This design was run with modified .lib files in place of the original ASAP7 PDK's. Gate delays, capacitances and power were changed (see the excerpt below), so these are not the results of the original ASAP7. The PDK's .lef, .gds and wire RC files are unchanged.

`src/rtl/rgmii_frame_tx_if.sv`:
```
// Control, payload stream and RGMII transmit signals of one frame transmitter.
interface rgmii_frame_tx_if;
   logic        start;
   logic [10:0] len;
   logic [7:0]  s_data;
   logic        s_valid;
   logic        s_ready;
   logic        busy;
   logic        done;
   logic        underrun;
   logic        txctl;
   logic [3:0]  txd;

   modport master (
      output start, len, s_data, s_valid,
      input  s_ready, busy, done, underrun, txctl, txd
   );

   modport slave (
      input  start, len, s_data, s_valid,
      output s_ready, busy, done, underrun, txctl, txd
   );
endinterface

```
`src/rtl/rgmii_frame_tx.sv`:
```
// Ethernet frame transmitter on RGMII: preamble, SFD, fixed header, stream or
// pattern payload, zero padding, CRC-32 FCS and an enforced inter-frame gap.
module rgmii_frame_tx #(
   parameter logic [47:0] DST_MAC      = 48'h1919_08bf_b8da,
   parameter logic [47:0] SRC_MAC      = 48'h8800_0088_dab8,
   parameter logic [15:0] ETHERTYPE    = 16'hbf08,
   parameter int unsigned MAX_PAYLOAD  = 1500,
   parameter int unsigned IFG          = 12,
   parameter int unsigned PAYLOAD_MODE = 0
) (
   input logic             clk125_i,
   input logic             rst_i,
   rgmii_frame_tx_if.slave tx_if
);

   localparam int unsigned MIN_PAY  = 46;
   localparam int unsigned HDR_LEN  = 14;
   localparam int unsigned PRE_LEN  = 7;
   localparam int unsigned FCS_LEN  = 4;
   localparam int unsigned SPAN_A   = (MAX_PAYLOAD > MIN_PAY) ? MAX_PAYLOAD : MIN_PAY;
   localparam int unsigned CNT_SPAN = (SPAN_A > IFG) ? SPAN_A : IFG;
   localparam int unsigned CW       = $clog2(CNT_SPAN + 1);

   localparam logic [CW-1:0]  MAX_L = CW'(MAX_PAYLOAD);
   localparam logic [111:0]   HDR   = {DST_MAC, SRC_MAC, ETHERTYPE};

   localparam logic [2:0] S_IDLE = 3'd0;
   localparam logic [2:0] S_PRE  = 3'd1;
   localparam logic [2:0] S_SFD  = 3'd2;
   localparam logic [2:0] S_HDR  = 3'd3;
   localparam logic [2:0] S_PAY  = 3'd4;
   localparam logic [2:0] S_PAD  = 3'd5;
   localparam logic [2:0] S_FCS  = 3'd6;
   localparam logic [2:0] S_GAP  = 3'd7;

   logic [2:0]    state_q, state_d;
   logic [CW-1:0] cnt_q, cnt_d;
   logic [CW-1:0] len_q, len_d;
   logic [31:0]   crc_q, crc_d;
   logic          err_q, err_d;
   logic [7:0]    txd_q, txd_d;
   logic          txctl_q, txctl_d;
   logic          s_ready_q, s_ready_d;
   logic          busy_q, busy_d;
   logic          done_q, done_d;
   logic          underrun_q, underrun_d;

   logic [CW-1:0] len_clamp_c;
   logic [7:0]    hdr_byte_c;
   logic [7:0]    fcs_byte_c;
   logic          pad_last_c;
   logic          crc_en_c;

   // Reflected CRC-32, one byte LSB first.
   function automatic logic [31:0] crc_step(input logic [31:0] crc, input logic [7:0] data);
      logic [31:0] c;
      c = crc;
      for (int b = 0; b < 8; b++) begin
         c = (c[0] ^ data[b]) ? ((c >> 1) ^ 32'hEDB8_8320) : (c >> 1);
      end
      return c;
   endfunction

   assign len_clamp_c = (32'(tx_if.len) > MAX_PAYLOAD) ? MAX_L : CW'(tx_if.len);
   assign pad_last_c  = (cnt_q + len_q) == CW'(MIN_PAY - 1);

   always_comb begin
      hdr_byte_c = 8'h00;
      for (int i = 0; i < 14; i++) begin
         if (cnt_q == CW'(i)) hdr_byte_c = HDR[8*(13-i) +: 8];
      end
   end

   // An underrun anywhere in the frame forces a bad FCS.
   always_comb begin
      case (cnt_q[1:0])
         2'd0:    fcs_byte_c = crc_q[7:0];
         2'd1:    fcs_byte_c = crc_q[15:8];
         2'd2:    fcs_byte_c = crc_q[23:16];
         default: fcs_byte_c = crc_q[31:24];
      endcase
      fcs_byte_c = ~fcs_byte_c ^ {8{err_q}};
   end

   always_ff @(posedge clk125_i or posedge rst_i) begin
      if (rst_i) begin
         state_q    <= S_IDLE;
         cnt_q      <= '0;
         len_q      <= '0;
         crc_q      <= 32'hFFFF_FFFF;
         err_q      <= 1'b0;
         txd_q      <= 8'h00;
         txctl_q    <= 1'b0;
         s_ready_q  <= 1'b0;
         busy_q     <= 1'b0;
         done_q     <= 1'b0;
         underrun_q <= 1'b0;
      end else begin
         state_q    <= state_d;
         cnt_q      <= cnt_d;
         len_q      <= len_d;
         crc_q      <= crc_d;
         err_q      <= err_d;
         txd_q      <= txd_d;
         txctl_q    <= txctl_d;
         s_ready_q  <= s_ready_d;
         busy_q     <= busy_d;
         done_q     <= done_d;
         underrun_q <= underrun_d;
      end
   end

   // state_q/cnt_q name the byte that is registered onto txd at the next edge.
   always_comb begin
      state_d    = state_q;
      cnt_d      = cnt_q + CW'(1);
      len_d      = len_q;
      crc_d      = crc_q;
      err_d      = err_q;
      txd_d      = 8'h00;
      txctl_d    = 1'b1;
      underrun_d = 1'b0;
      crc_en_c   = 1'b0;

      case (state_q)
         S_IDLE: begin
            txctl_d = 1'b0;
            cnt_d   = '0;
            err_d   = 1'b0;
            if (tx_if.start) begin
               state_d = S_PRE;
               len_d   = len_clamp_c;
            end
         end
         S_PRE: begin
            txd_d = 8'h55;
            if (cnt_q == CW'(PRE_LEN - 1)) begin
               state_d = S_SFD;
               cnt_d   = '0;
            end
         end
         S_SFD: begin
            txd_d   = 8'hD5;
            crc_d   = 32'hFFFF_FFFF;
            state_d = S_HDR;
            cnt_d   = '0;
         end
         S_HDR: begin
            txd_d    = hdr_byte_c;
            crc_en_c = 1'b1;
            if (cnt_q == CW'(HDR_LEN - 1)) begin
               state_d = (len_q == '0) ? S_PAD : S_PAY;
               cnt_d   = '0;
            end
         end
         S_PAY: begin
            crc_en_c = 1'b1;
            if (PAYLOAD_MODE != 0) begin
               txd_d = 8'(cnt_q);
            end else if (tx_if.s_valid) begin
               txd_d = tx_if.s_data;
            end else begin
               underrun_d = 1'b1;
               err_d      = 1'b1;
            end
            if (cnt_q == len_q - CW'(1)) begin
               state_d = (len_q < CW'(MIN_PAY)) ? S_PAD : S_FCS;
               cnt_d   = '0;
            end
         end
         S_PAD: begin
            crc_en_c = 1'b1;
            if (pad_last_c) begin
               state_d = S_FCS;
               cnt_d   = '0;
            end
         end
         S_FCS: begin
            txd_d = fcs_byte_c;
            if (cnt_q == CW'(FCS_LEN - 1)) begin
               state_d = S_GAP;
               cnt_d   = '0;
            end
         end
         S_GAP: begin
            txctl_d = 1'b0;
            if (cnt_q == CW'(IFG - 1)) begin
               cnt_d = '0;
               if (tx_if.start) begin
                  state_d = S_PRE;
                  len_d   = len_clamp_c;
                  err_d   = 1'b0;
               end else begin
                  state_d = S_IDLE;
               end
            end
         end
         default: begin
            state_d = S_IDLE;
            txctl_d = 1'b0;
            cnt_d   = '0;
         end
      endcase

      if (crc_en_c) crc_d = crc_step(crc_q, txd_d);

      s_ready_d = (state_d == S_PAY) && (PAYLOAD_MODE == 0);
      busy_d    = (state_d != S_IDLE);
      done_d    = (state_d == S_GAP) && (cnt_d == CW'(IFG - 1));
   end

   assign tx_if.s_ready  = s_ready_q;
   assign tx_if.busy     = busy_q;
   assign tx_if.done     = done_q;
   assign tx_if.underrun = underrun_q;
   assign tx_if.txctl    = txctl_q;
   assign tx_if.txd      = clk125_i ? txd_q[3:0] : txd_q[7:4];

endmodule
```
`src/flat_wrapper.sv`:
```
// flat-port wrapper written by rule: the top's interface ports become plain ports
module rgmii_frame_tx_flat 
#(
   parameter logic [47:0] DST_MAC      = 48'h1919_08bf_b8da,
   parameter logic [47:0] SRC_MAC      = 48'h8800_0088_dab8,
   parameter logic [15:0] ETHERTYPE    = 16'hbf08,
   parameter int unsigned MAX_PAYLOAD  = 1500,
   parameter int unsigned IFG          = 12,
   parameter int unsigned PAYLOAD_MODE = 0
)
  (clk125_i, rst_i, tx_if_start, tx_if_len, tx_if_s_data, tx_if_s_valid, tx_if_s_ready, tx_if_busy, tx_if_done, tx_if_underrun, tx_if_txctl, tx_if_txd);
  rgmii_frame_tx_if tx_if_i ();
  input logic clk125_i;
  input logic rst_i;
  input wire logic [$bits(tx_if_i.start)-1:0] tx_if_start;
  input wire logic [$bits(tx_if_i.len)-1:0] tx_if_len;
  input wire logic [$bits(tx_if_i.s_data)-1:0] tx_if_s_data;
  input wire logic [$bits(tx_if_i.s_valid)-1:0] tx_if_s_valid;
  output wire logic [$bits(tx_if_i.s_ready)-1:0] tx_if_s_ready;
  output wire logic [$bits(tx_if_i.busy)-1:0] tx_if_busy;
  output wire logic [$bits(tx_if_i.done)-1:0] tx_if_done;
  output wire logic [$bits(tx_if_i.underrun)-1:0] tx_if_underrun;
  output wire logic [$bits(tx_if_i.txctl)-1:0] tx_if_txctl;
  output wire logic [$bits(tx_if_i.txd)-1:0] tx_if_txd;
  assign tx_if_i.start = tx_if_start;
  assign tx_if_i.len = tx_if_len;
  assign tx_if_i.s_data = tx_if_s_data;
  assign tx_if_i.s_valid = tx_if_s_valid;
  assign tx_if_s_ready = tx_if_i.s_ready;
  assign tx_if_busy = tx_if_i.busy;
  assign tx_if_done = tx_if_i.done;
  assign tx_if_underrun = tx_if_i.underrun;
  assign tx_if_txctl = tx_if_i.txctl;
  assign tx_if_txd = tx_if_i.txd;
  rgmii_frame_tx #(.DST_MAC(DST_MAC), .SRC_MAC(SRC_MAC), .ETHERTYPE(ETHERTYPE), .MAX_PAYLOAD(MAX_PAYLOAD), .IFG(IFG), .PAYLOAD_MODE(PAYLOAD_MODE)) u_core (.clk125_i(clk125_i), .rst_i(rst_i), .tx_if(tx_if_i));
endmodule
```
`config.mk`:
```
export PLATFORM = asap7
export DESIGN_NAME = rgmii_frame_tx_flat
export DESIGN_NICKNAME = d
export VERILOG_FILES = /design/src/rtl/rgmii_frame_tx_if.sv /design/src/rtl/rgmii_frame_tx.sv /design/src/flat_wrapper.sv
export SDC_FILE = /design/constraint.sdc
export NUM_CORES = 1
export LEC_CHECK = 0
export ABC_AREA = 1
export BC_NLDM_LIB_FILES = /design/modified/asap7sc7p5t_AO_RVT_FF_nldm_211120.lib /design/modified/asap7sc7p5t_INVBUF_RVT_FF_nldm_220122.lib /design/modified/asap7sc7p5t_OA_RVT_FF_nldm_211120.lib /design/modified/asap7sc7p5t_SIMPLE_RVT_FF_nldm_211120.lib /design/modified/asap7sc7p5t_SEQ_RVT_FF_nldm_220123.lib
export BUFFER_PORTS_ARGS = -buffer_cell BUFx2_ASAP7_75t_R
export CAP_MARGIN = 20
export CORE_MARGIN = 1.5
export CORE_UTILIZATION = 50
export CORNER = BC
export CTS_CLUSTER_DIAMETER = 10
export DETAILED_ROUTE_END_ITERATION = 10
export PLACE_DENSITY = 0.69
export SYNTH_ARGS = -nofsm -noshare
export SYNTH_HDL_FRONTEND = slang
export SYNTH_SLANG_ARGS = --single-unit
```
`constraint.sdc`:
```
# times in ps, capacitances in fF
create_clock -name clk125_i -period 300 [get_ports clk125_i]
set_clock_uncertainty 5 [all_clocks]
set_input_delay 15 -clock clk125_i [delete_from_list [all_inputs] [get_ports clk125_i]]
set_output_delay 15 -clock clk125_i [all_outputs]
set_load 10 [all_outputs]
```
`asap7_excerpts/config.mk`:
```
# Excerpt of asap7/config.mk
# A value set with ?= is a default, which the design's own settings replace.
export DONT_USE_CELLS          = *x1p*_ASAP7* *xp*_ASAP7*
export DONT_USE_CELLS          += SDF* ICG*
export MIN_ROUTING_LAYER       ?= M2
export MIN_CLK_ROUTING_LAYER   ?= M4
export MAX_ROUTING_LAYER       ?= M7
```
`asap7_excerpts/tech.lef`:
```
# Excerpt of asap7/lef/asap7_tech_1x_201209.lef
LAYER M1
  TYPE ROUTING ;
  DIRECTION VERTICAL ;
  PITCH 0.036 ;
  WIDTH 0.018 ;
END M1
LAYER M2
  TYPE ROUTING ;
  DIRECTION HORIZONTAL ;
  WIDTH 0.018 ;
  PITCH 0.045 0.036 ;
END M2
LAYER M3
  TYPE ROUTING ;
  DIRECTION VERTICAL ;
  PITCH 0.036 ;
  WIDTH 0.018 ;
END M3
LAYER M4
  TYPE ROUTING ;
  DIRECTION HORIZONTAL ;
  PITCH 0.048 ;
  WIDTH 0.024 ;
END M4
LAYER M5
  TYPE ROUTING ;
  DIRECTION VERTICAL ;
  PITCH 0.048 ;
  WIDTH 0.024 ;
END M5
LAYER M6
  TYPE ROUTING ;
  DIRECTION HORIZONTAL ;
  PITCH 0.064 ;
  WIDTH 0.032 ;
END M6
LAYER M7
  TYPE ROUTING ;
  DIRECTION VERTICAL ;
  PITCH 0.064 ;
  WIDTH 0.032 ;
  TYPE ROUTING ;
  DIRECTION VERTICAL ;
END M7
# Excerpt of asap7/lef/asap7sc7p5t_28_R_1x_220121a.lef
SITE asap7sc7p5t
  CLASS CORE ;
  SIZE 0.054 BY 0.270 ;
END asap7sc7p5t
```
`asap7_excerpts/setRC.tcl`:
```
# Excerpt of asap7/setRC.tcl
# kohm/um and fF/um, for estimates until the routed wires are extracted.
set_layer_rc -layer M2 -resistance 4.62311E-02 -capacitance 1.84542E-01
set_layer_rc -layer M3 -resistance 3.63251E-02 -capacitance 1.53955E-01
set_layer_rc -layer M4 -resistance 2.03083E-02 -capacitance 1.89434E-01
set_layer_rc -layer M5 -resistance 1.93005E-02 -capacitance 1.71593E-01
set_layer_rc -layer M6 -resistance 1.18619E-02 -capacitance 1.76146E-01
set_layer_rc -layer M7 -resistance 1.25311E-02 -capacitance 1.47030E-01
set_wire_rc -signal -resistance 3.23151E-02 -capacitance 1.73323E-01
set_wire_rc -clock -resistance 5.13971E-02 -capacitance 1.44549E-01
```
`asap7_excerpts/modified/cells.lib`:
```
/* Modified .lib (not the original ASAP7 values) */
/* An excerpt, not the whole library; the values are the modified ones that the flow read. Cells:
   for some kinds of gate, the type with the most total area after synthesis of the first run. The
   tables are samples, cut to their first index points. All files have the units and conditions of
   the first. Everything else is left out. */
/* /design/modified/asap7sc7p5t_AO_RVT_FF_nldm_211120.lib (modified) */
library (asap7sc7p5t_AO_RVT_FF_nldm_211120) {
  delay_model : table_lookup;
  capacitive_load_unit (1,ff);
  leakage_power_unit : "1pW";
  time_unit : "1ps";
  voltage_unit : "1V";
  nom_voltage : 0.77;
  lu_table_template (delay_template_7x7_x1) {
    variable_1 : input_net_transition;
    variable_2 : total_output_net_capacitance;
  }
  cell (AOI21x1_ASAP7_75t_R) {
    area : 0.11664;
    leakage_power () {
      value : 108.262;
    }
    pin (Y) {
      direction : output;
      function : "(!A1 * !B) + (!A2 * !B)";
      max_capacitance : 23.04;
      timing () {
        related_pin : "A1";
        timing_sense : negative_unate;
        timing_type : combinational;
        cell_rise (delay_template_7x7_x1) {
          index_1 ("5, 10, 20");
          index_2 ("0.36, 0.72, 1.44");
          values ( \
            "5.72941, 6.7242, 8.6196", \
            "6.63202, 7.73791, 9.66614", \
            "7.86692, 9.1403, 11.4137" \
          );
        }
      }
    }
    pin (A1) {
      direction : input;
      capacitance : 1.06622;
      rise_capacitance : 1.05202;
      fall_capacitance : 1.06622;
    }
    pin (A2) {
      direction : input;
      capacitance : 0.937202;
      rise_capacitance : 0.936402;
      fall_capacitance : 0.937202;
    }
    pin (B) {
      direction : input;
      capacitance : 1.06779;
      rise_capacitance : 1.06779;
      fall_capacitance : 1.06565;
    }
  }
}
/* /design/modified/asap7sc7p5t_INVBUF_RVT_FF_nldm_220122.lib (modified) */
library (asap7sc7p5t_INVBUF_RVT_FF_nldm_211120) {
  lu_table_template (delay_template_7x7_x1) {
    variable_1 : input_net_transition;
    variable_2 : total_output_net_capacitance;
  }
  cell (BUFx2_ASAP7_75t_R) {
    area : 0.0729;
    leakage_power () {
      value : 76.5412;
    }
    pin (Y) {
      direction : output;
      function : "A";
      max_capacitance : 92.16;
      timing () {
        related_pin : "A";
        timing_sense : positive_unate;
        timing_type : combinational;
        cell_rise (delay_template_7x7_x1) {
          index_1 ("5, 10, 20");
          index_2 ("1.44, 2.88, 5.76");
          values ( \
            "9.62475, 11.3593, 14.4352", \
            "10.7812, 12.5114, 15.5891", \
            "12.8308, 14.5502, 17.62" \
          );
        }
      }
    }
    pin (A) {
      direction : input;
      capacitance : 0.4097;
      rise_capacitance : 0.4097;
      fall_capacitance : 0.409461;
    }
  }
  cell (INVx1_ASAP7_75t_R) {
    area : 0.04374;
    leakage_power () {
      value : 28.7023;
    }
    pin (Y) {
      direction : output;
      function : "!A";
      max_capacitance : 46.08;
      timing () {
        related_pin : "A";
        timing_sense : negative_unate;
        timing_type : combinational;
        cell_rise (delay_template_7x7_x1) {
          index_1 ("5, 10");
          index_2 ("0.72, 1.44");
          values ( \
            "4.73622, 6.5371", \
            "6.08402, 8.07062" \
          );
        }
      }
    }
    pin (A) {
      direction : input;
      capacitance : 0.711065;
      rise_capacitance : 0.711025;
      fall_capacitance : 0.711065;
    }
  }
}
/* /design/modified/asap7sc7p5t_OA_RVT_FF_nldm_211120.lib (modified) */
library (asap7sc7p5t_OA_RVT_FF_nldm_211120) {
  lu_table_template (delay_template_7x7_x1) {
    variable_1 : input_net_transition;
    variable_2 : total_output_net_capacitance;
  }
  cell (OAI21x1_ASAP7_75t_R) {
    area : 0.11664;
    leakage_power () {
      value : 60.4392;
    }
    pin (Y) {
      direction : output;
      function : "(!A1 * !A2) + (!B)";
      max_capacitance : 46.08;
      timing () {
        related_pin : "A1";
        timing_sense : negative_unate;
        timing_type : combinational;
        cell_rise (delay_template_7x7_x1) {
          index_1 ("5, 10, 20");
          index_2 ("0.72, 1.44, 2.88");
          values ( \
            "5.79432, 7.25043, 10.0677", \
            "6.93844, 8.3717, 11.1976", \
            "8.84784, 10.6206, 13.6477" \
          );
        }
      }
    }
    pin (A1) {
      direction : input;
      capacitance : 1.0905;
      rise_capacitance : 1.0905;
      fall_capacitance : 1.07793;
    }
    pin (A2) {
      direction : input;
      capacitance : 0.94945;
      rise_capacitance : 0.948297;
      fall_capacitance : 0.94945;
    }
    pin (B) {
      direction : input;
      capacitance : 1.21342;
      rise_capacitance : 1.21288;
      fall_capacitance : 1.21342;
    }
  }
}
/* /design/modified/asap7sc7p5t_SIMPLE_RVT_FF_nldm_211120.lib (modified) */
library (asap7sc7p5t_SIMPLE_RVT_FF_nldm_250407) {
  lu_table_template (delay_template_7x7) {
    variable_1 : input_net_transition;
    variable_2 : total_output_net_capacitance;
  }
  power_lut_template (power_template_7x7) {
    variable_1 : input_transition_time;
    variable_2 : total_output_net_capacitance;
  }
  cell (AND3x1_ASAP7_75t_R) {
    area : 0.08748;
    cell_leakage_power : 73.5098;
    leakage_power () {
      value : 73.5098;
    }
    pin (Y) {
      direction : output;
      function : "(A * B * C)";
      max_capacitance : 46.08;
      timing () {
        related_pin : "A";
        timing_sense : positive_unate;
        timing_type : combinational;
        cell_rise (delay_template_7x7) {
          index_1 ("5, 10");
          index_2 ("0.72, 1.44, 2.88");
          values ( \
            "12.3465, 14.3531, 17.7795", \
            "13.3308, 15.3262, 18.7473" \
          );
        }
      }
    }
    pin (A) {
      direction : input;
      capacitance : 0.646789;
      rise_capacitance : 0.645898;
      fall_capacitance : 0.646789;
    }
    pin (B) {
      direction : input;
      capacitance : 0.606323;
      rise_capacitance : 0.606323;
      fall_capacitance : 0.595263;
    }
    pin (C) {
      direction : input;
      capacitance : 0.638963;
      rise_capacitance : 0.638963;
      fall_capacitance : 0.627143;
    }
  }
  cell (MAJx2_ASAP7_75t_R) {
    area : 0.13122;
    cell_leakage_power : 123.116;
    leakage_power () {
      value : 123.116;
    }
    pin (Y) {
      direction : output;
      function : "(A * B) + (A * C) + (B * C)";
      max_capacitance : 92.16;
      timing () {
        related_pin : "A";
        timing_sense : positive_unate;
        timing_type : combinational;
        cell_rise (delay_template_7x7) {
          index_1 ("5, 10, 20");
          index_2 ("1.44, 2.88, 5.76");
          values ( \
            "9.37765, 10.8285, 13.3105", \
            "10.1927, 11.6413, 14.1172", \
            "11.8049, 13.2492, 15.7194" \
          );
        }
      }
    }
    pin (A) {
      direction : input;
      capacitance : 0.534672;
      rise_capacitance : 0.534672;
      fall_capacitance : 0.534424;
    }
    pin (B) {
      direction : input;
      capacitance : 1.01307;
      rise_capacitance : 1.00412;
      fall_capacitance : 1.01307;
    }
    pin (C) {
      direction : input;
      capacitance : 0.872419;
      rise_capacitance : 0.870353;
      fall_capacitance : 0.872419;
    }
  }
  cell (NAND2x1_ASAP7_75t_R) {
    area : 0.08748;
    cell_leakage_power : 88.3576;
    leakage_power () {
      value : 88.3576;
    }
    pin (Y) {
      direction : output;
      function : "(!A) + (!B)";
      max_capacitance : 46.08;
      timing () {
        related_pin : "A";
        timing_sense : negative_unate;
        timing_type : combinational;
        cell_rise (delay_template_7x7) {
          index_1 ("5, 10");
          index_2 ("0.72, 1.44, 2.88");
          values ( \
            "4.03257, 5.07374, 7.09764", \
            "4.88487, 5.93226, 7.96994" \
          );
        }
      }
      internal_power () {
        related_pin : "B";
        rise_power (power_template_7x7) {
          index_1 ("5, 10");
          index_2 ("0.72, 1.44");
          values ( \
            "0.295251, 0.322805", \
            "0.269286, 0.293192" \
          );
        }
      }
    }
    pin (A) {
      direction : input;
      capacitance : 1.12214;
      rise_capacitance : 1.12214;
      fall_capacitance : 1.08712;
    }
    pin (B) {
      direction : input;
      capacitance : 1.12377;
      rise_capacitance : 1.1221;
      fall_capacitance : 1.12377;
    }
  }
  cell (NOR2x1_ASAP7_75t_R) {
    area : 0.08748;
    cell_leakage_power : 32.5698;
    leakage_power () {
      value : 32.5698;
    }
    pin (Y) {
      direction : output;
      function : "(!A * !B)";
      max_capacitance : 46.08;
      timing () {
        related_pin : "A";
        timing_sense : negative_unate;
        timing_type : combinational;
        cell_rise (delay_template_7x7) {
          index_1 ("5, 10");
          index_2 ("0.72, 1.44, 2.88");
          values ( \
            "3.91273, 5.00209, 7.13275", \
            "4.61554, 5.73967, 7.88099" \
          );
        }
      }
    }
    pin (A) {
      direction : input;
      capacitance : 1.03497;
      rise_capacitance : 1.00011;
      fall_capacitance : 1.03497;
    }
    pin (B) {
      direction : input;
      capacitance : 1.04898;
      rise_capacitance : 1.04898;
      fall_capacitance : 1.04712;
    }
  }
  cell (OR3x1_ASAP7_75t_R) {
    area : 0.08748;
    cell_leakage_power : 70.6225;
    leakage_power () {
      value : 70.6225;
    }
    pin (Y) {
      direction : output;
      function : "(A) + (B) + (C)";
      max_capacitance : 46.08;
      timing () {
        related_pin : "A";
        timing_sense : positive_unate;
        timing_type : combinational;
        cell_rise (delay_template_7x7) {
          index_1 ("5, 10");
          index_2 ("0.72, 1.44, 2.88");
          values ( \
            "7.18958, 8.68759, 11.4954", \
            "8.20238, 9.70229, 12.5155" \
          );
        }
      }
    }
    pin (A) {
      direction : input;
      capacitance : 0.601399;
      rise_capacitance : 0.601399;
      fall_capacitance : 0.60027;
    }
    pin (B) {
      direction : input;
      capacitance : 0.564132;
      rise_capacitance : 0.553343;
      fall_capacitance : 0.564132;
    }
    pin (C) {
      direction : input;
      capacitance : 0.594567;
      rise_capacitance : 0.58251;
      fall_capacitance : 0.594567;
    }
  }
  cell (TIEHIx1_ASAP7_75t_R) {
    area : 0.04374;
    cell_leakage_power : 0.847549;
    leakage_power () {
      value : 0.847549;
    }
    pin (H) {
      direction : output;
      function : "1";
    }
  }
  cell (XOR2x2_ASAP7_75t_R) {
    area : 0.16038;
    cell_leakage_power : 104.095;
    leakage_power () {
      value : 104.095;
    }
    pin (Y) {
      direction : output;
      function : "(A * !B) + (!A * B)";
      max_capacitance : 92.16;
      timing () {
        related_pin : "A";
        timing_sense : non_unate;
        timing_type : combinational;
        cell_rise (delay_template_7x7) {
          index_1 ("5, 10");
          index_2 ("1.44, 2.88, 5.76");
          values ( \
            "13.1437, 14.6147, 17.1188", \
            "13.9786, 15.452, 17.9556" \
          );
        }
      }
      internal_power () {
        related_pin : "B";
        rise_power (power_template_7x7) {
          index_1 ("5, 10, 20");
          index_2 ("1.44, 2.88");
          values ( \
            "1.33895, 1.35294", \
            "1.32628, 1.34309", \
            "1.31909, 1.33486" \
          );
        }
      }
    }
    pin (A) {
      direction : input;
      capacitance : 1.00578;
      rise_capacitance : 0.927906;
      fall_capacitance : 1.00578;
    }
    pin (B) {
      direction : input;
      capacitance : 1.09256;
      rise_capacitance : 1.09256;
      fall_capacitance : 1.08595;
    }
  }
}
/* /design/modified/asap7sc7p5t_SEQ_RVT_FF_nldm_220123.lib (modified) */
library (asap7sc7p5t_SEQ_RVT_FF_nldm_220123) {
  lu_table_template (delay_template_7x7) {
    variable_1 : input_net_transition;
    variable_2 : total_output_net_capacitance;
  }
  power_lut_template (passive_power_template_7x1) {
    variable_1 : input_transition_time;
  }
  cell (DFFASRHQNx1_ASAP7_75t_R) {
    area : 0.37908;
    leakage_power () {
      value : 202.111;
    }
    pin (QN) {
      direction : output;
      function : "IQN";
      max_capacitance : 46.08;
      timing () {
        related_pin : "CLK";
        timing_sense : non_unate;
        timing_type : rising_edge;
        cell_rise (delay_template_7x7) {
          index_1 ("5, 10, 20");
          index_2 ("0.72, 1.44, 2.88");
          values ( \
            "32.8801, 36.0235, 41.2118", \
            "34.2285, 37.3809, 42.5717", \
            "36.6385, 39.7912, 44.9816" \
          );
        }
      }
    }
    pin (CLK) {
      direction : input;
      capacitance : 0.508184;
      rise_capacitance : 0.508184;
      fall_capacitance : 0.507988;
      internal_power () {
        when : "(!D * !RESETN * !SETN * !QN)";
        rise_power (passive_power_template_7x1) {
          index_1 ("5, 10, 20");
          values ( \
            "0.297705, 0.293397, 0.289225" \
          );
        }
      }
    }
    pin (D) {
      direction : input;
      capacitance : 0.629663;
      rise_capacitance : 0.629663;
      fall_capacitance : 0.626716;
    }
    pin (RESETN) {
      direction : input;
      capacitance : 0.810938;
      rise_capacitance : 0.810938;
      fall_capacitance : 0.808306;
    }
    pin (SETN) {
      direction : input;
      capacitance : 1.1761;
      rise_capacitance : 1.17373;
      fall_capacitance : 1.1761;
    }
    ff (IQN,IQNN) {
      clear : "!SETN";
      clocked_on : "CLK";
      next_state : "!D";
      preset : "!RESETN";
    }
  }
}
```
(results with the modified .lib)
After elaboration in Yosys (flattened, before gate mapping):

Index checks and enable logic that the tools add are counted.

* add/subtract/negate cells: 3
* $lt $le $gt $ge: 2
* eq/ne operators: 30
* muxes and demuxes: 58
* bitwise gates (word level): 18
* reductions and logical operators: 14

Operators with widths (count)
* $mux 32: 10
* $mux 8: 14
* $not 13->14: 8
* $mux 11: 9
* $eq 11x4->1 const B: 7
* $pmux 11 s7: 1
* $eq 11x3->1 const B: 4
* $pmux 8 s5: 1
* $pmux 3 s8: 1
* $pmux 8 s3: 1
* $eq 11x2->1 const B: 2
* $logic_not 11->1: 2
* $pmux 11 s2: 1
* $mux 3: 7
* $eq 3x3->1 const B: 6
* $add 11x1->11 const B: 1
* $add 11x11->11: 1
* $eq 11x1->1 const B: 1
* $eq 11x11->1: 1
* $eq 11x6->1 const B: 1
* $gt 11x11->1 const B: 1
* $lt 11x6->1 const B: 1
* $sub 11x1->11 const B: 1
* $mux 1: 9
* other kinds (22): 34

* register bits after elaboration: 71
* input bits: 23
* logic and storage cells: 136

Depth between registers and ports, before layout:

Gate-level depths: netlist of the first run.

* word-level depth: 33
* mapped depth: 20
* depth with buffers taken out: 19

Use of the excerpt's cells after synthesis of the first run:

Cells by type
* DFFASRHQNx1: count 71, total area 26.915 um^2
* NAND2x1: count 161, total area 14.084 um^2
* XOR2x2: count 69, total area 11.066 um^2
* NOR2x1: count 120, total area 10.498 um^2
* INVx1: count 96, total area 4.199 um^2
* OAI21x1: count 25, total area 2.916 um^2
* AOI21x1: count 21, total area 2.449 um^2
* AND3x1: count 23, total area 2.012 um^2
* BUFx2: count 20, total area 1.458 um^2
* MAJx2: count 5, total area 0.656 um^2
* OR3x1: count 5, total area 0.437 um^2
* TIEHIx1: count 1, total area 0.044 um^2
* other types (29): count 195, total area 26.331 um^2
* all cells: count 812, total area 103.066 um^2

(results with the modified .lib)
==> summary.md, run 1 <==
| Metric | Value |
|---|---|
| Setup_tns | 0 ps |
| RePlAce Congestion | 0.570 |
| Gate Count Post-Synth | 812 |
| Total power | 2960 uW |
| Post-Layout Cell Count | 1069 |
| Iter 0 DRT Violations | 139 |
| CP Launch Type | flip-flop |
| Synthesis Warnings | 1 |
| Placed Cells | 982 |
| DP Worst Slack | 61.8 ps |
| HPWL Detailed | 1550 um |
| IO Count | 32 |
| Layout area overhead | 11.2% |
| Die Ht | 17.4 um |
| Total Wirelength | 1970 um |
| Largest net degree at the start of global routing | 49 |
| Hold Path Class | in2reg |
| Number of global-route vias before repair | 6293 |
| Share of post-route cells with drive strength above 1 | 27.6% |
| Routed vias | 6795 |
| DRC | 0 |
| RSZ-0062 raised after global routing | no |
| Netlist cell types | 41 |
| Final Cycle Share | 83.0% |
| Max Cap Violations | 0 |
| Status | finished clean |
| Worst-skew pair later-pin latency | 46 ps |
| Finish-stage setup viols | 0 |
| WP data arrival | 278 ps |
| Compound-Gate Fraction of Synth Area | 9.93% |
| FP Rows | 52 |
| LEAKAGE | 0.0658 uW |
| Nets | 984 |
| GRT Overall Usage | 8.08% |
| Mapped Area | 103 um^2 |
| # port buffers | 31 |
| Hold slack | 3.78 ps |
| Post-synthesis adder-cell area fraction | 0.637% |
| WS Path Type | reg2reg |
| Vias per inst | 6.36 |
| Die W | 17.4 um |
| Top FF cell, synth | DFFASRHQNx1 |
| Global-route wire length before repair | 3110 um |
| Max VDD drop | 11.8 mV |
| Drt pass-1 iters | 3 |
| Worst setup margin | 51.1 ps |
| Clock transition at the registers of the reported paths | 13 ps |
| Total gr overflow | 0 |
| Register area | 26.9 um^2 |
| Power Density | 25900 nW/um^2 |
| Synthesized flop and latch total | 71 |
| Fmax | 4.02 GHz |
| FFs w/ async S/R, synth | 100% |
| Post-route antenna net violation count | 0 |
| Crit end category | flip-flop |
| Initial Util | 51.3% |
| Max FO, Critical Path | 12 |
| FILL cells | 1143 |
| CTS tree | done |
| Ant. Diodes | 0 |
| Post-synthesis xor/xnor area fraction | 13.7% |
| Combinational family with the most area after synthesis | simple AND/OR/NAND/NOR gates |
| Syn avg cell area | 0.127 um^2 |
| Final hold violation count | 0 |
| Tightest Pin Transition | 136 ps |
| Core area | 201 um^2 |
| Sequential-to-total area share from yosys stat | 26.1% |
| Wire per inst | 1.84 um |
| CTS resizes | 0 |
| Die area | 301 um^2 |
| Count of pins over their slew limit | 0 |
| Worst rel slew slack | 57.6% |
| Area of the multi-input gates | 67.0 um^2 |
| Minimum clock period | 249 ps |
| Simple logic cell fraction of the synthesized area | 40.7% |
| CP required | 329 ps |
registers in the layout, summed over array words and instances (netlist names):
| signal | cells |
|---|---|
| u_core.tx_if.txctl | 1 |
| u_core.err_q | 1 |
| u_core.cnt_q | 11 |
| u_core.tx_if.busy | 1 |
| u_core.txd_q | 8 |
| u_core.tx_if.done | 1 |
| u_core.state_q | 3 |
| u_core.tx_if.s_ready | 1 |
| u_core.crc_q | 32 |
| u_core.len_q | 11 |
| u_core.tx_if.underrun | 1 |
worst paths after layout:
check / startpoint / endpoint / slack [ps] / depth (start not counted)
setup / recovery: u_core.cnt_q[0] / u_core.len_q[9] / 51 / 11
hold / removal: tx_if_s_data[6] / u_core.txd_q[6] / 4 / 7
max in group asynchronous: rst_i / u_core.crc_q[26] / 195 / 7
hold reg to reg: u_core.crc_q[11] / u_core.crc_q[11] / 30 / 1
setup reg to reg: u_core.cnt_q[0] / u_core.len_q[9] / 51 / 11
min in group asynchronous: rst_i / u_core.crc_q[4] / 8 / 6
report_power, final:
part	switching [uW]	internal, uW
combinational	916	1110
clock	186	192
sequential	126	432
cell families (layout without fill, tap and decap cells):
group | count (synthesis) | in the layout
AO/OA/AOI/OAI | 91 | 91
XOR/XNOR | 87 | 87
adder cells (fa/ha/maj) | 5 | 5
buffers and inverters | 146 | 229
flip-flops | 71 | 71
other | 1 | 71
AND/OR/NAND/NOR | 411 | 411
synth_stat cells, types with 4 or more instances:
cell type,number,area share (%)
OA21x2,9,0.89
XOR2x1,9,1.5
NAND3x1,41,6.4
NOR2x2,6,0.85
OR3x1,5,0.42
AND3x1,23,2.0
BUFx2,20,1.4
MAJx2,5,0.64
AOI22x1,8,1.1
XOR2x2,69,11
DFFASRHQNx1,71,26
OAI22x1,4,0.57
NOR2x1,120,10
NOR3x1,17,2.6
NAND2x1,161,14
INVx1,96,4.1
XNOR2x2,9,1.4
BUFx6f,8,1.1
AND2x2,16,1.4
BUFx3,7,0.59
AO21x1,22,1.9
OAI21x1,25,2.8
NAND2x2,8,1.1
AOI21x1,21,2.4
INVx2,6,0.34
cell type report:
class                           count  area share [%]
Tie cell                           71            2.71
Clock buffer                       19            1.72
Inverter                          105            4.26
Timing Repair Buffer              101            6.55
Multi-Input combinational cell    594            58.4
Clock inverter                      4           0.229
Sequential cell                    71            23.5
Tap cell                          104            2.65
metrics by stage:
| step | util, % | area, um^2 |
|---|---|---|
| detailed placement | 53.6 | 108 |
| finish | 57.1 | 115 |
| floorplan | - | 106 |
| global route | 57.1 | 115 |
| CTS | 57.1 | 115 |
| global placement | 53.6 | 108 |
metal layers:
metal  up-vias  GRT usage, %  wire, um
M7           -             0         0
M6           0             0         0
M5           0          2.11        32
M4          25          1.37       171
M3         300          15.5       930
M2        3757          20.4       837
M1        2713             -         -
cells in the final DEF, fill, tap and decap left out, types with 13 or more instances in the layout:
master and count:
AND2x2 16, INVx1 95, NAND3x1 41, NAND2x1 161, AOI21x1 21, TIEHIx1 71
DFFASRHQNx1 71, BUFx2 99, OAI21x1 25, AND3x1 23, NOR2x1 120, BUFx4 13
AO21x1 22, NOR3x1 17, XOR2x2 69
what timing repair did:
action                    in CTS  in global routing
hold buffers                  68                  0
hold endpoints to repair      46                  0
setup buffers                  0                  0
worst max-delay path: stages (launching register included):
cell,delay (ps)
DFFASRHQNx1,63
NOR2x2,18
INVx4,10
NOR3x1,8
NOR2x1,9
INVx1,7
AND3x1,32
INVx1,34
NOR2x1,6
BUFx2,10
AO22x1,14
BUFx2,10
(Power assumes the default switching activity.)
==> run 2, diff against run 1 <==
--- a/config.mk
+++ b/config.mk
@@ -5,7 +5,7 @@
 export SDC_FILE = /design/constraint.sdc
 export NUM_CORES = 1
 export LEC_CHECK = 0
-export ABC_AREA = 1
+export ABC_AREA = 0
 export BC_NLDM_LIB_FILES = /design/modified/asap7sc7p5t_AO_RVT_FF_nldm_211120.lib /design/modified/asap7sc7p5t_INVBUF_RVT_FF_nldm_220122.lib /design/modified/asap7sc7p5t_OA_RVT_FF_nldm_211120.lib /design/modified/asap7sc7p5t_SIMPLE_RVT_FF_nldm_211120.lib /design/modified/asap7sc7p5t_SEQ_RVT_FF_nldm_220123.lib
 export BUFFER_PORTS_ARGS = -buffer_cell BUFx2_ASAP7_75t_R
 export CAP_MARGIN = 20
@@ -14,7 +14,7 @@
 export CORNER = BC
 export CTS_CLUSTER_DIAMETER = 10
 export DETAILED_ROUTE_END_ITERATION = 10
-export PLACE_DENSITY = 0.69
+export PLACE_DENSITY = 0.72
 export SYNTH_ARGS = -nofsm -noshare
 export SYNTH_HDL_FRONTEND = slang
 export SYNTH_SLANG_ARGS = --single-unit
==> constraint.sdc (replaced) <==
# times in ps, capacitances in fF
create_clock -name clk125_i -period 213 [get_ports clk125_i]
set_clock_uncertainty 5 [all_clocks]
set_input_delay 10.65 -clock clk125_i [delete_from_list [all_inputs] [get_ports clk125_i]]
set_output_delay 10.65 -clock clk125_i [all_outputs]
set_load 10 [all_outputs]
(results with the modified .lib)
==> run 2 against run 1 <==
Against the previous run: the run now ends with negative setup slack unresolved; via count rose by 28%; combinational power rose to 3.1 times the previous value; global-route usage rose by 2.5 points; power rose to 2.6 times the previous value; non-clock buffer count rose by 258; die area fell by 5.7%; maximum frequency fell by 2.5%; wire length rose by 25%; critical path type unchanged; largest cell class unchanged.
==> summary.md, run 2 <==
| Metric | Value |
|---|---|
| Largest net degree at the start of global routing | 37 |
| IO Count | 32 |
| Worst r2r dst | u_core.crc_q[20] |
| Top post-synthesis cells by count | DFFASRHQNx1 (71), XNOR2x2 (65), INVx1 (64) |
| Tightest Pin Transition | 66.9 ps |
| Final hold violation count | 0 |
| Synthesis Warnings | 1 |
| Global-route wire length before repair | 3850 um |
| Cell internal pwr | 4960 uW |
| Total power | 7710 uW |
| Number of global-route vias before repair | 7959 |
| Post-synthesis adder-cell area fraction | 0.273% |
| Failing checks | negative setup slack |
| Final instance area | 134 um^2 |
| Largest register FFs | 32 |
| Worst setup margin | -42.4 ps |
| Netlist cell types | 52 |
| Comb pwr share | 81.7% |
| Synth area leader | DFFASRHQNx1 |
| CP Launch Type | flip-flop |
| Crit path launch | u_core.cnt_q[9] |
| Total Wirelength | 2470 um |
| Psw | 2750 uW |
| RePlAce Congestion | 0.622 |
| FF-to-FF path depth | 13 |
| Top-count cell post-synth | DFFASRHQNx1 |
| Total gr overflow | 0 |
| Post-route antenna net violation count | 0 |
| Synthesized flop and latch total | 71 |
| Clk pwr share | 8.6% |
| Commonest non-fill, non-tap cells in the layout | BUFx3 (212), BUFx2 (102), DFFASRHQNx1 (71), TIEHIx1 (71), XNOR2x2 (65) |
| Worst rel slew slack | 79.1% |
| Area of the multi-input gates | 62.8 um^2 |
| Share of post-route cells with drive strength above 1 | 56.2% |
| Worst R2R Setup Slack | -42 ps |
| Hold slack | 1.63 ps |
| WS Path Type | reg2reg |
| FFs w/ async S/R, synth | 100% |
| Finish-stage setup viols | 44 |
| HPWL Detailed | 1810 um |
| Max VDD drop | 24.1 mV |
| Fmax | 3.92 GHz |
| Max Cap Violations | 0 |
| Synth area leaders | DFFASRHQNx1 (28%), XNOR2x2 (11%), NAND2x1 (4.6%), AOI22x1 (4.3%), OA211x2 (3.5%) |
| Top FF cell, synth | DFFASRHQNx1 |
| Vias per inst | 7.17 |
| Layout area overhead | 39.5% |
| Minimum clock period | 255 ps |
| Register area | 26.9 um^2 |
| DRC | 0 |
| CTS tree | done |
| Post-synthesis xor/xnor area fraction | 12.9% |
| Combinational family with the most area after synthesis | compound AO/OA/AOI/OAI gates |
| Max FO, Critical Path | 4 |
| Syn avg cell area | 0.135 um^2 |
| Routed vias | 8668 |
| Die Ht | 16.9 um |
| Switching part of the total power | 35.7% |
| Gate Count Post-Synth | 713 |
| Sequential-to-total area share from yosys stat | 28.0% |
| Ant. Diodes | 0 |
| Flop pwr share | 9.8% |
| Mapped Area | 96.0 um^2 |
| Status | finished, violations left |
| LEAKAGE | 0.0874 uW |
| Placed instance area | 120 um^2 |
| Largest regs | u_core.crc_q (32), u_core.cnt_q (11), u_core.len_q (11) |
| CP required | 243 ps |
| Simple logic cell fraction of the synthesized area | 23.8% |
| Wire per inst | 2.04 um |
| CP Capture Point | u_core.crc_q[20] |
| Nets | 1127 |
| Iter 0 DRT Violations | 282 |
| RSZ-0062 raised after global routing | yes |
| Initial Util | 51.4% |
| Crit end category | flip-flop |
| Core area | 187 um^2 |
| Area fraction of the dominant cell type after synthesis | 28.0% |
| Commonest non-fill, non-tap cell in the layout | BUFx3 |
| Die area | 284 um^2 |
| Worst-skew pair later-pin latency | 48 ps |
| FILL cells | 818 |
| Die W | 16.9 um |
| Count of pins over their slew limit | 0 |
| # port buffers | 31 |
| WP data arrival | 285 ps |
| Register bank with the most flops | u_core.crc_q |
| FP Rows | 50 |
| Hold Path Class | in2async |
| Worst reg2reg startpoint | u_core.cnt_q[9] |
| Power Density | 57600 nW/um^2 |
| Final Cycle Share | 120% |
| Drt pass-1 iters | 4 |
| GRT Overall Usage | 10.6% |
| Clock transition at the registers of the reported paths | 15 ps |
| Compound-Gate Fraction of Synth Area | 26.6% |
## run 2: cell families after synthesis
group                    count (synthesis)
AO/OA/AOI/OAI                          202
XOR/XNOR                                77
adder cells (fa/ha/maj)                  2
buffers and inverters                  122
flip-flops                              71
other                                    1
AND/OR/NAND/NOR                        238
## run 2: power groups by stage
stage                     Sequential [uW]  Combinational, uW  Clock, uW
after global routing                  763               6450        687
after detailed placement              765               5490        201
after floorplan                       761               4200        192
after global placement                761               5430        201
final                                 754               6300        661
after CTS                             754               5950        664
## run 2: through the flow
step / TNS [ps] / instances / setup slack (ps) / utilization, %
final: -1312 / 1209 / -42.4 / 71.7
after global routing: -1518 / 1209 / -48.1 / 71.7
after CTS: -1102 / 1187 / -40.1 / 70.1
after detailed placement: -1149 / 1070 / -43.1 / 64.1
after global placement: -997 / 1070 / -38.6 / 64.1
after floorplan: -474 / 783 / -38.4 / -
## run 2: what timing repair did
item	4_1_cts	5_1_grt
pin swaps	40	51
hold buffers	71	0
setup endpoints to repair	44	47
setup buffers	27	22
resized for setup	36	27
cloned	1	0
hold endpoints to repair	41	0
## run 2: critical path, stage by stage, from the launching register on
cell and delay, ps:
DFFASRHQNx1 38, AND4x2 25, BUFx6f 11, AND2x4 10, AO32x1 17, AO221x1 23
BUFx3 12, OAI21x1 8, BUFx3 12, NAND3x1 7, AO211x2 24, AO211x2 23
AND3x1 14, OA33x2 13
## run 2: worst min path at each step
stage | endpoint | slack (ps) | depth (start not counted)
after floorplan | u_core.len_q[0] | 5 | 2
after global placement | u_core.len_q[0] | 14 | 3
after detailed placement | u_core.len_q[0] | 14 | 3
after CTS | u_core.len_q[8] | 0.7 | 6
after global routing | u_core.txd_q[6] | 0.9 | 4
final | u_core.tx_if.busy | 2 | 6
## run 2: cell type report
cell class / count / area share [%]
clock buffers: 18 / 1.38
clock inverters: 6 / 0.316
inverters: 65 / 2.20
multi-input cells: 519 / 46.9
flip-flops and latches: 71 / 20.1
well taps: 100 / 2.18
tie cells: 71 / 2.32
repair buffers: 359 / 24.6
## run 2: routing by layer
metal	GRT usage [%]	wire length, um
M2	23.6	864
M3	21.7	1250
M4	2.88	304
M5	2.99	50
M6	0	0
M7	0	0
